### src/rtl/bcd_adder.sv
// Registered packed-BCD adder: DIGITS-wide ripple of per-digit decimal adders, one-cycle latency.
// Optional input-digit range detection on err is built only when BCD_ADDER_ERR_EN is defined.
module bcd_adder #(
    parameter int DIGITS = 1
) (
    input  logic                  clk,
    input  logic                  rst_n,
    input  logic                  in_valid,
    input  logic [4*DIGITS-1:0]   a,
    input  logic [4*DIGITS-1:0]   b,
    input  logic                  cin,
    output logic                  out_valid,
    output logic [4*DIGITS-1:0]   s,
    output logic                  c,
    output logic                  err
);

    logic [4*DIGITS-1:0] w_sum;
    logic                w_cout;

    // Each digit lives in its own scope so the carry chain is a set of
    // distinct nets rather than one self-referencing vector.
    for (genvar gi = 0; gi < DIGITS; gi++) begin : g_digit
        logic       w_cin_d;
        logic       w_cout_d;
        logic [4:0] w_z;
        logic [4:0] w_adj;

        if (gi == 0) begin : g_first
            assign w_cin_d = cin;
        end else begin : g_next
            assign w_cin_d = g_digit[gi-1].w_cout_d;
        end

        assign w_z      = {1'b0, a[4*gi +: 4]} + {1'b0, b[4*gi +: 4]} + {4'b0000, w_cin_d};
        assign w_cout_d = (w_z > 5'd9);
        assign w_adj    = w_z + 5'd6;
        assign w_sum[4*gi +: 4] = w_cout_d ? w_adj[3:0] : w_z[3:0];
    end

    assign w_cout = g_digit[DIGITS-1].w_cout_d;

    logic                r_out_valid;
    logic [4*DIGITS-1:0] r_s;
    logic                r_c;

    always_ff @(posedge clk or negedge rst_n) begin
        if (!rst_n) begin
            r_out_valid <= 1'b0;
            r_s         <= '0;
            r_c         <= 1'b0;
        end else begin
            r_out_valid <= in_valid;
            if (in_valid) begin
                r_s <= w_sum;
                r_c <= w_cout;
            end
        end
    end

    assign out_valid = r_out_valid;
    assign s         = r_s;
    assign c         = r_c;

`ifdef BCD_ADDER_ERR_EN
    logic [DIGITS-1:0] w_bad;
    logic              r_err;

    for (genvar gj = 0; gj < DIGITS; gj++) begin : g_range
        assign w_bad[gj] = (a[4*gj +: 4] > 4'd9) || (b[4*gj +: 4] > 4'd9);
    end

    always_ff @(posedge clk or negedge rst_n) begin
        if (!rst_n) begin
            r_err <= 1'b0;
        end else if (in_valid) begin
            r_err <= |w_bad;
        end
    end

    assign err = r_err;
`else
    assign err = 1'b0;
`endif

endmodule

### config.mk
export PLATFORM = ihp-sg13g2
export DESIGN_NAME = bcd_adder
export DESIGN_NICKNAME = d
export VERILOG_FILES = /design/src/rtl/bcd_adder.sv
export SDC_FILE = /design/constraint.sdc
export NUM_CORES = 1
export LEC_CHECK = 0
export BUFFER_PORTS_ARGS = -buffer_cell sg13g2_buf_4
export CAP_MARGIN = 30
export CORE_AREA = 35 35 98 101
export CTS_BUF_LIST = sg13g2_buf_4
export DETAILED_ROUTE_END_ITERATION = 6
export DIE_AREA = 0 0 133 136
export PLACE_DENSITY = 0.41
export SKIP_LAST_GASP = 1
export SLEW_MARGIN = 30
export SYNTH_ARGS = -nofsm -noshare
export SYNTH_HDL_FRONTEND = slang
export SYNTH_SLANG_ARGS = --single-unit
### constraint.sdc
create_clock -name clk -period 1.61 [get_ports clk]
set_input_delay 0.161 -clock clk [delete_from_list [all_inputs] [get_ports clk]]
set_output_delay 0.161 -clock clk [all_outputs]
set_load 0.05 [all_outputs]
After elaboration in Yosys (flattened, before gate mapping)
Cells that the tools add are included.
{"block": "op_classes", "add_sub_neg": 3, "n_lt_le_gt_ge": 1, "mux": 1}
{"cell": "$add 4x4->5", "n": 1}
{"cell": "$add 5x1->5", "n": 1}
{"cell": "$gt 5x4->1 const B", "n": 1}
{"cell": "$add 4x3->4 const B", "n": 1}
{"cell": "$mux 4", "n": 1}
{"block": "word_totals", "register_bits": 6, "in_bits": 12, "out_inout_bits": 7, "word_cells": 8}

Depth between registers and ports, before layout
Gate-level depths: netlist of run 1.
{"block": "depth", "word_depth": 4, "mapped_depth": 7, "ltp_nobuf": 7}

Worst setup path after synthesis of run 1
No wires, ideal clock.
{"block": "synth_path", "path_type": "input to register", "startpoint": "input a[2]", "endpoint": "register r_s[1] (netlist: s[1])", "setup_time_ns": 0.128, "t_arrival_ns": 1.040, "t_required_ns": 1.482, "slack_ns": 0.442, "cell_stages": 7, "n_path_buf": 0, "path_cell_list": "xnor2_1 -> mux2_1 -> mux2_2 -> o21ai_1 -> and3_1 -> xor2_1 -> a21oi_1"}
{"block": "synth_via", "elab_chain_len": 4}
{"element": "from (decl)", "line_no": "9", "source": "input logic [4*DIGITS-1:0] a,"}
{"element": "$add 4x4->5", "line_no": "35", "source": "assign w_z = {1'b0, a[4*gi +: 4]} + {1'b0, b[4*gi +: 4]} + {4'b0000, w_cin_d};"}
{"element": "$add 5x1->5", "line_no": "35"}
{"element": "$gt 5x4->1", "line_no": "36", "source": "assign w_cout_d = (w_z > 5'd9);"}
{"element": "$mux 4", "line_no": "38", "source": "assign w_sum[4*gi +: 4] = w_cout_d ? w_adj[3:0] : w_z[3:0];"}
{"element": "to (signal assigned)", "line_no": "55", "source": "r_s <= w_sum;"}
{"element": "to (decl)", "line_no": "44", "source": "logic [4*DIGITS-1:0] r_s;"}
No other way between the ends.
A chain may end at the register's enable or synchronous reset.

Worst setup path in the final report of run 1
{"block": "layout_path", "startpoint": "input b[0]", "endpoint": "register r_s[1] (netlist: s[1])"}
{"block": "layout_via", "elab_chain_len": 4, "word_cells_on_any_way": 5, "cone_classes": "add/sub (3); order compare (1); mux (1)"}
{"element": "from (decl)", "line_no": "10", "source": "input logic [4*DIGITS-1:0] b,"}
{"element": "$add 4x4->5 (*)", "line_no": "35"}
{"element": "$add 5x1->5 (*)", "line_no": "35"}
{"element": "$add 4x3->4 / $gt 5x4->1 (equally long branches)", "line_no": "37, 36"}
{"element": "$mux 4 (*)", "line_no": "38"}
Every way passes the cells marked *; elsewhere a longest branch is shown, timed or not.

==> flow_metrics.py, run 1 <==
metrics = {
    "detailed_routing": {
        "wl_mm": 1.90,
        "vias": 417,
        "via_per_inst": 5.35,
        "wire_per_inst_microns": 24.3,
        "drtIter0Drc": 7,
        "ant_nets": 0,
        "drc": 0,
        "drtPass1Iterations": 3,
    },
    "layout": {
        "multi_input_area_sq_um": 555,
        "final_core_util": 0.305,
        "seqCellArea_sq_um": 294,
        "fillers": 264,
        "synthToLayoutAreaGrowth_pct": 32.3,
        "antenna_cells": 0,
        "drive_gt1_frac": 0.308,
        "nNetsFinal": 92,
        "instances_no_fill": 78,
    },
    "clocking": {
        "cts-hold-fix-buffers": 0,
        "cts.sinks": 6,
        "cts_tree": "built",
        "htreeDepth": 1,
        "cts_buffer_depth": 2,
        "cts_resized": 0,
        "clock_latency_ns": 0.16,
        "clkTransAtPathRegs_ns": 0.03,
        "cts_inserted_buffers": 3,
        "postCtsSetupRepairBufs": 0,
        "root_buffer": "buf_4",
    },
    "timing": {
        "worstMarginPinSlew_ns": 0.235,
        "setup_viol": 0,
        "grt_setup_unrepaired": "no",
        "slew_headroom": 0.906,
        "finalCriticalPeriod_ns": 1.20,
        "holdWs_ns": 0.103,
        "hold_viol": 0,
        "fin_setup_tns_ns": 0,
        "drv_fanout": 0,
        "fmax_mhz": 836,
        "period_share": 0.743,
        "timing.final.ws_setup_ns": 0.414,
        "skew_ns": 0,
        "slew_viol_final": 0,
    },
    "yosys": {
        "yosys_warnings": 1,
        "syn_nets": 71,
        "yosysUniqueCellTypes": 23,
        "avgSynthCellArea_sq_um": 14.9,
        "synth_top_cell_by_area": "dfrbpq_1",
        "synth_flop_cell": "dfrbpq_1",
        "ys_ff_latch": 6,
        "synth_top_cell_area_share": 0.335,
        "synth_cells": 59,
        "yosysMostFrequentCell": "o21ai_1",
        "synth_area_sq_um": 876,
        "seq_area_frac_synth": 0.335,
        "synth_commonest_cells": "o21ai_1, dfrbpq_1, a21oi_1, nor2_1, xnor2_1",
        "synth.top_cells.by_area": "dfrbpq_1, mux2_1, xnor2_1, o21ai_1, a21oi_1",
    },
    "min_path": {
        "hold_class": "in2reg",
    },
    "global_route": {
        "overflow": 0,
        "grt_usage": 0.0147,
        "grt_pass1_vias": 445,
        "grt_pass1_wl_mm": 2.81,
        "grt_max_degree": 7,
        "antenna_found_initial": 0,
    },
    "setup_path": {
        "required_ns": 1.65,
        "start_kind": "primary input",
        "critPathArrivalTime_ns": 1.23,
        "worstPathMaxFanout": 5,
        "ff2ff_setup_slack_ns": 1.20,
        "cp-end-kind": "flip-flop",
        "critPathKind": "in2reg",
    },
    "status": {
        "status": "finished, final reports clean",
    },
    "die": {
        "num_io_pins": 19,
        "rows": 16,
        "die_h_microns": 136,
        "coreArea_sq_um": 3800,
        "die_w_microns": 133,
        "die-area_sq_um": 18100,
        "initial_core_util": 0.230,
        "n_tap_cell": 0,
    },
    "pwr": {
        "powerDensity_nw_per_um2": 458,
        "irDropWorstVdd_uv": 1120,
        "p_leak_nw": 171,
    },
    "place": {
        "io_buffers": 17,
        "hpwlAfterDp_mm": 1.69,
        "gp_congestion": 0.482,
        "place_ws_ns": 0.246,
        "dp.cells": 75,
    },
    "run": {
        "cap_violations": 0,
    },
}
[registers in the layout, summed over array words and instances (netlist names)]
signal / flops
s: 4
out_valid: 1
c: 1
[metal layers]
metal	vias to the layer above	wire, microns	global-route usage
Metal1	248	-	-
Metal2	169	906	0.0302
Metal3	0	990	0.0285
Metal4	0	0	0
Metal5	-	0	0
[path summary, 6_finish.rpt]
path                       startpoint         to  depth (start not counted)
max in group asynchronous       rst_n       s[0]                          1
max                              b[0]       s[1]                          8
min reg2reg                      s[1]       s[1]                          2
min in group asynchronous       rst_n  out_valid                          1
max reg2reg                      s[2]       s[2]                          2
min                          in_valid  out_valid                          1
[cell usage in the layout, fill, tap and decap left out, types with 2 or more instances in the layout]
cell type  count
mux2_1         4
a21o_1         2
and2_1         2
xnor2_1        5
o21ai_1        7
dfrbpq_1       6
a21oi_1        5
nand2_1        3
nor2_1         5
xor2_1         3
buf_4         20
nand3b_1       2
nand3_1        3
[through the flow]
stage / power, mW / cell area (sq um)
finish: 0.531 / 1160
global route: 0.558 / 1160
CTS: 0.539 / 1160
detailed placement: 0.437 / 1120
global placement: 0.438 / 1120
floorplan: 0.364 / 876
[power by group]
group / internal (mW) / switching [mW]
logic: 0.0824 / 0.103
registers: 0.235 / 0.00944
clock network: 0.0677 / 0.0329
total: 0.386 / 0.145
[critical path, stage by stage]
cell,delay [ns]
buf_4,0.06
o21ai_1,0.21
a21oi_1,0.17
nor3_2,0.20
nand3b_1,0.12
and3_1,0.13
xor2_1,0.11
a21oi_1,0.07
[cells by family after synthesis]
kind of cell | Yosys count | share of synthesized area
simple gates | 21 | 0.230
compound gates | 15 | 0.166
xor+xnor | 8 | 0.133
flops | 6 | 0.335
mux | 5 | 0.106
buf+inv | 3 | 0.0228
other cells | 1 | 0.00828
[layout make-up]
type,count,share of cell area
repair buffers,18,0.219
multi-input cells,49,0.479
flip-flops and latches,6,0.254
clock buffers,3,0.0376
tie cells,1,0.00626
inverters,1,0.00469
No activity file was read; power rests on OpenSTA's default activity.
==> run 2, diff against run 1 <==
--- a/config.mk
+++ b/config.mk
@@ -5,13 +5,14 @@
 export SDC_FILE = /design/constraint.sdc
 export NUM_CORES = 1
 export LEC_CHECK = 0
+export ABC_AREA = 1
 export BUFFER_PORTS_ARGS = -buffer_cell sg13g2_buf_4
 export CAP_MARGIN = 30
 export CORE_AREA = 35 35 98 101
 export CTS_BUF_LIST = sg13g2_buf_4
 export DETAILED_ROUTE_END_ITERATION = 6
 export DIE_AREA = 0 0 133 136
-export PLACE_DENSITY = 0.41
+export PLACE_DENSITY = 0.4
 export SKIP_LAST_GASP = 1
 export SLEW_MARGIN = 30
 export SYNTH_ARGS = -nofsm -noshare
==> constraint.sdc (replaced) <==
create_clock -name clk -period 1 [get_ports clk]
set_input_delay 0.1 -clock clk [delete_from_list [all_inputs] [get_ports clk]]
set_output_delay 0.1 -clock clk [all_outputs]
set_load 0.05 [all_outputs]
==> run 2 against run 1 <==
Net effect:
- sequential share of layout area up 0.32 points
- combinational power up 72%
- critical path depth up 7
- synthesized area down 11%
- hold slack worse by 0.040 ns
- via count down 7.0%
- die area unchanged
- largest cell class unchanged
- largest power group unchanged
- highest routed layer unchanged
==> flow_metrics.py, run 2 <==
metrics = {
    "setup_path": {
        "cpPeakStageDelay_ns": 0.11,
        "r2r-end": "c",
        "r2r-start": "c",
        "critPathArrivalTime_ns": 0.92,
        "cp_slowest_cell": "o21ai_1",
        "cp-end-kind": "flip-flop",
        "worst_r2r_path_depth": 1,
        "required_ns": 1.04,
        "ff2ff_setup_slack_ns": 0.58,
        "critPathKind": "in2reg",
        "path_cells": "buf_4, nor2_2, o21ai_1, nand2_1, nand2_2, nand2_2, nand2_2, nand2_1, nand2_2, nand2_2, nand2_2, nand2_2, nand2_2, nand2_2, nand2_2",
        "start_kind": "primary input",
        "crit_top_cell": "nand2_2",
        "worstPathMaxFanout": 3,
    },
    "pwr": {
        "finalPower_mw": 0.873,
        "irDropWorstVdd_uv": 3060,
        "p_leak_nw": 171,
        "powerDensity_nw_per_um2": 762,
    },
    "run": {
        "cap_violations": 0,
    },
    "yosys": {
        "synth_commonest_cells": "nand2_1, nand2_2, dfrbpq_1",
        "ys_ff_latch": 6,
        "synth_top_cell_by_area": "dfrbpq_1",
        "synth.top_cells.by_area": "dfrbpq_1, nand2_2, nand2_1, xor2_1, nor2_1",
        "yosysUniqueCellTypes": 17,
        "synth_area_sq_um": 778,
        "synth_cells": 57,
        "syn_nets": 69,
        "synth_top_cell_area_share": 0.378,
        "yosysMostFrequentCell": "nand2_1",
        "synth_flop_cell": "dfrbpq_1",
        "yosys_warnings": 1,
        "avgSynthCellArea_sq_um": 13.7,
        "seq_area_frac_synth": 0.378,
    },
    "layout": {
        "multi_input_area_sq_um": 435,
        "mostFrequentLayoutCells": "buf_4, nand2_2, nand2_1, buf_1, dfrbpq_1",
        "layout_commonest_cell": "buf_4",
        "nNetsFinal": 101,
        "antenna_cells": 0,
        "fillers": 274,
        "largest_register_ffs": 4,
        "final_core_util": 0.301,
        "synthToLayoutAreaGrowth_pct": 47.1,
        "seqCellArea_sq_um": 294,
        "drive_gt1_frac": 0.414,
    },
    "detailed_routing": {
        "drc": 0,
        "ant_nets": 0,
        "drtIter0Drc": 9,
        "wire_per_inst_microns": 19.8,
        "drtPass1Iterations": 3,
        "vias": 388,
        "via_per_inst": 4.46,
        "wl_mm": 1.72,
    },
    "timing": {
        "skew_ns": 0,
        "grt_setup_unrepaired": "no",
        "fin_setup_tns_ns": 0,
        "period_share": 0.880,
        "slew_viol_final": 0,
        "drv_fanout": 0,
        "worstMarginPinSlew_ns": 0.129,
        "slew_headroom": 0.949,
        "finalCriticalPeriod_ns": 0.880,
        "fmax_mhz": 1140,
        "hold_viol": 0,
        "setup_viol": 0,
    },
    "die": {
        "rows": 16,
        "die_w_microns": 133,
        "initial_core_util": 0.205,
        "coreArea_sq_um": 3800,
        "num_io_pins": 19,
        "n_tap_cell": 0,
        "die_h_microns": 136,
        "die-area_sq_um": 18100,
    },
    "global_route": {
        "antenna_found_initial": 0,
        "overflow": 0,
        "grt_pass1_vias": 448,
        "grt_usage": 0.0142,
        "grt_max_degree": 9,
        "grt_pass1_wl_mm": 2.69,
    },
    "place": {
        "gp_congestion": 0.488,
        "hpwlAfterDp_mm": 1.57,
        "io_buffers": 17,
    },
    "min_path": {
        "hold_class": "in2reg",
        "min_from": "in_valid",
        "hold_end": "out_valid",
        "whs_path_depth": 1,
    },
    "clocking": {
        "root_buffer": "buf_4",
        "cts_tree": "built",
        "clkTransAtPathRegs_ns": 0.03,
        "clock_latency_ns": 0.16,
        "htreeDepth": 1,
        "cts-hold-fix-buffers": 0,
        "cts.sinks": 6,
        "cts_buffer_depth": 2,
        "cts_inserted_buffers": 3,
    },
    "status": {
        "status": "finished, final reports clean",
    },
}
==> run 2: metrics by stage <==
stage	cell area, sq um	setup slack (ns)	instances	hold WS, ns
3_3_place_gp	1100	-0.0636	84	0.232
6_report	1140	0.120	87	0.0630
2_1_floorplan	778	0.0742	57	0.132
3_5_place_dp	1100	-0.0668	84	0.229
5_1_grt	1140	0.00274	87	0.0683
4_1_cts	1140	0.0943	87	0.0633
==> run 2: what timing repair did <==
item / CTS / global route
endpoints found under the setup margin: 0 / 1
resized for setup: 0 / 1
setup buffers: 0 / 0
==> run 2: routing by layer <==
layer | GRT usage | wire length, microns | vias to the layer above
Metal5 | 0 | 0 | -
Metal4 | 0 | 0 | 0
Metal3 | 0.0258 | 888 | 0
Metal2 | 0.0314 | 833 | 149
Metal1 | - | - | 239
==> run 2: critical path, delay by kind of cell <==
family          cells  cell delay, ns
compound gates      1            0.11
buf+inv             1            0.07
simple gates       13            0.66
==> run 2: cell type report <==
class,instances,share of cell area
Multi-Input combinational cell,43,0.380
Inverter,6,0.0333
Sequential cell,6,0.257
Timing Repair Buffer,28,0.285
Tie cell,1,0.00634
Clock buffer,3,0.0380
==> run 2: worst max-delay path by stage <==
| stage | startpoint | endpoint | slack [ns] | cells after the start |
|---|---|---|---|---|
| detailed placement | a[0] | s[1] | -0.07 | 15 |
| global placement | a[0] | s[1] | -0.06 | 15 |
| floorplan | cin | s[1] | 0.07 | 14 |
| finish | a[0] | s[1] | 0.12 | 15 |
| CTS | a[0] | s[1] | 0.09 | 15 |
| global route | a[0] | s[1] | 0.003 | 13 |
==> run 2: cell families after synthesis <==
family / count (synthesis) / share of synthesized area
xor gates and xnor gates: 6 / 0.112
muxes: 1 / 0.0256
AOI/OAI and AO/OA: 5 / 0.0653
other: 1 / 0.00932
buffers and inverters: 7 / 0.0583
DFF: 6 / 0.378
and+or+nand+nor: 31 / 0.352
==> run 2: report_power, final <==
part           internal [mW]  switching, mW
clock network          0.109         0.0536
logic                  0.137          0.182
registers              0.377         0.0144
total                  0.623          0.250
==> run 3, diff against run 2 <==
--- a/config.mk
+++ b/config.mk
@@ -12,7 +12,7 @@
 export CTS_BUF_LIST = sg13g2_buf_4
 export DETAILED_ROUTE_END_ITERATION = 6
 export DIE_AREA = 0 0 133 136
-export PLACE_DENSITY = 0.4
+export PLACE_DENSITY = 0.38
 export SKIP_LAST_GASP = 1
 export SLEW_MARGIN = 30
 export SYNTH_ARGS = -nofsm -noshare
==> constraint.sdc (replaced) <==
create_clock -name clk -period 0.9 [get_ports clk]
set_input_delay 0.09 -clock clk [delete_from_list [all_inputs] [get_ports clk]]
set_output_delay 0.09 -clock clk [all_outputs]
set_load 0.05 [all_outputs]
==> run 3 against run 2 <==
Net effect:
- clock skew stayed put
- count of clock-buffer cells in the layout stayed put
- hold slack worse by 0.013 ns
==> flow_metrics.py, run 3 (same netlist as run 2, synthesis figures left out) <==
metrics = {
    "clocking": {
        "cts-hold-fix-buffers": 0,
        "cts_inserted_buffers": 3,
        "cts_tree": "built",
        "cts_buffer_depth": 2,
        "clkTransAtPathRegs_ns": 0.03,
        "root_buffer": "buf_4",
        "htreeDepth": 1,
        "clock_latency_ns": 0.16,
        "cts.sinks": 6,
    },
    "setup_path": {
        "cpPeakStageDelay_ns": 0.11,
        "worstPathMaxFanout": 3,
        "path_cells": "buf_16, nor2_2, o21ai_1, buf_1, xor2_1, inv_1, nand2_2, nand2_2, nand2_2, nand2_2, nand2_2, nand2_2, nand2_2",
        "cp-end-kind": "flip-flop",
        "crit_buf_inv": 3,
        "start_kind": "primary input",
        "path_depth": 13,
        "critPathKind": "in2reg",
        "critPathArrivalTime_ns": 0.89,
        "crit_top_cell": "nand2_2",
        "cp_slowest_cell": "xor2_1",
        "required_ns": 0.95,
        "crit_start": "b[0]",
        "critical-path-top-delay-family": "simple AND/OR/NAND/NOR gates",
        "worst_r2r_path_depth": 1,
        "r2r-start": "c",
    },
    "detailed_routing": {
        "vias": 431,
        "wire_per_inst_microns": 19.2,
        "ant_nets": 0,
        "drc": 0,
        "wl_mm": 1.82,
        "drtPass1Iterations": 2,
        "drtIter0Drc": 13,
        "via_per_inst": 4.54,
    },
    "layout": {
        "nNetsFinal": 109,
        "drive_gt1_frac": 0.421,
        "antenna_cells": 0,
        "layout_commonest_cell": "buf_1",
        "mostFrequentLayoutCells": "buf_1, buf_4, nand2_2, nand2_1, dfrbpq_1",
        "largest_register_ffs": 4,
        "synthToLayoutAreaGrowth_pct": 62.5,
        "fin_area_sq_um": 1260,
    },
    "timing": {
        "holdWs_ns": 0.0499,
        "grt_setup_unrepaired": "yes",
        "worstMarginPinSlew_ns": 0.149,
        "finalCriticalPeriod_ns": 0.842,
        "drv_fanout": 0,
        "timing.final.ws_setup_ns": 0.0583,
        "period_share": 0.935,
        "hold_viol": 0,
        "slew_headroom": 0.940,
        "setup_viol": 0,
        "skew_ns": 0,
        "fmax_mhz": 1190,
        "slew_viol_final": 0,
    },
    "pwr": {
        "irDropWorstVdd_uv": 2230,
        "p_leak_nw": 165,
        "powerDensity_nw_per_um2": 797,
    },
    "die": {
        "initial_core_util": 0.205,
        "die_w_microns": 133,
        "num_io_pins": 19,
        "die_h_microns": 136,
        "coreArea_sq_um": 3800,
        "rows": 16,
        "n_tap_cell": 0,
        "die-area_sq_um": 18100,
    },
    "place": {
        "place_ws_ns": -0.162,
        "placed_area_sq_um": 1130,
        "hpwlAfterDp_mm": 1.56,
        "gp_congestion": 0.483,
        "io_buffers": 17,
    },
    "global_route": {
        "grt_pass1_vias": 458,
        "antenna_found_initial": 0,
        "grt_usage": 0.0143,
        "grt_max_degree": 9,
        "grt_pass1_wl_mm": 2.66,
        "overflow": 0,
    },
    "run": {
        "cap_violations": 0,
    },
    "min_path": {
        "min_from": "in_valid",
        "whs_path_depth": 1,
        "hold_class": "in2reg",
    },
    "status": {
        "status": "finished, final reports clean",
    },
}
## run 3: metal layers
metal	wire, microns	global-route usage
Metal5	0	0
Metal4	0	0
Metal3	976	0.0285
Metal2	847	0.0284
## run 3: final timing paths
path,end,slack (ns)
worst max-delay path,s[1],0.06
worst min-delay path,out_valid,0.05
worst max register to register,c,0.48
worst min register to register,s[3],0.29
max in group asynchronous,s[0],0.74
min in group asynchronous,s[3],0.13
## run 3: where the power goes
group          switching (mW)  internal (mW)
Clock                  0.0646          0.121
Sequential             0.0159          0.419
Combinational           0.211          0.176
## run 3: timing repair
action | 4_1_cts | 5_1_grt
setup endpoints to repair | 0 | 4
resized for setup | 0 | 7
setup buffers | 0 | 5
## run 3: area by class of cell
cell class | count | area, sq um
multi-input combinational | 43 | 446
fill | 271 | 2540
clock buffer | 3 | 43.5
sequential | 6 | 294
tie | 1 | 7.26
timing repair buffer | 36 | 434
inverter | 6 | 39.9
## run 3: through the flow
step           power, mW   TNS, ns  utilization  instances
5_1_grt             1.06   -0.0810        0.333         95
4_1_cts            0.992         0        0.308         90
6_report            1.01         0        0.333         95
2_1_floorplan      0.654  -0.00884            -         57
3_3_place_gp       0.804    -0.452        0.296         87
3_5_place_dp       0.806    -0.517        0.296         87
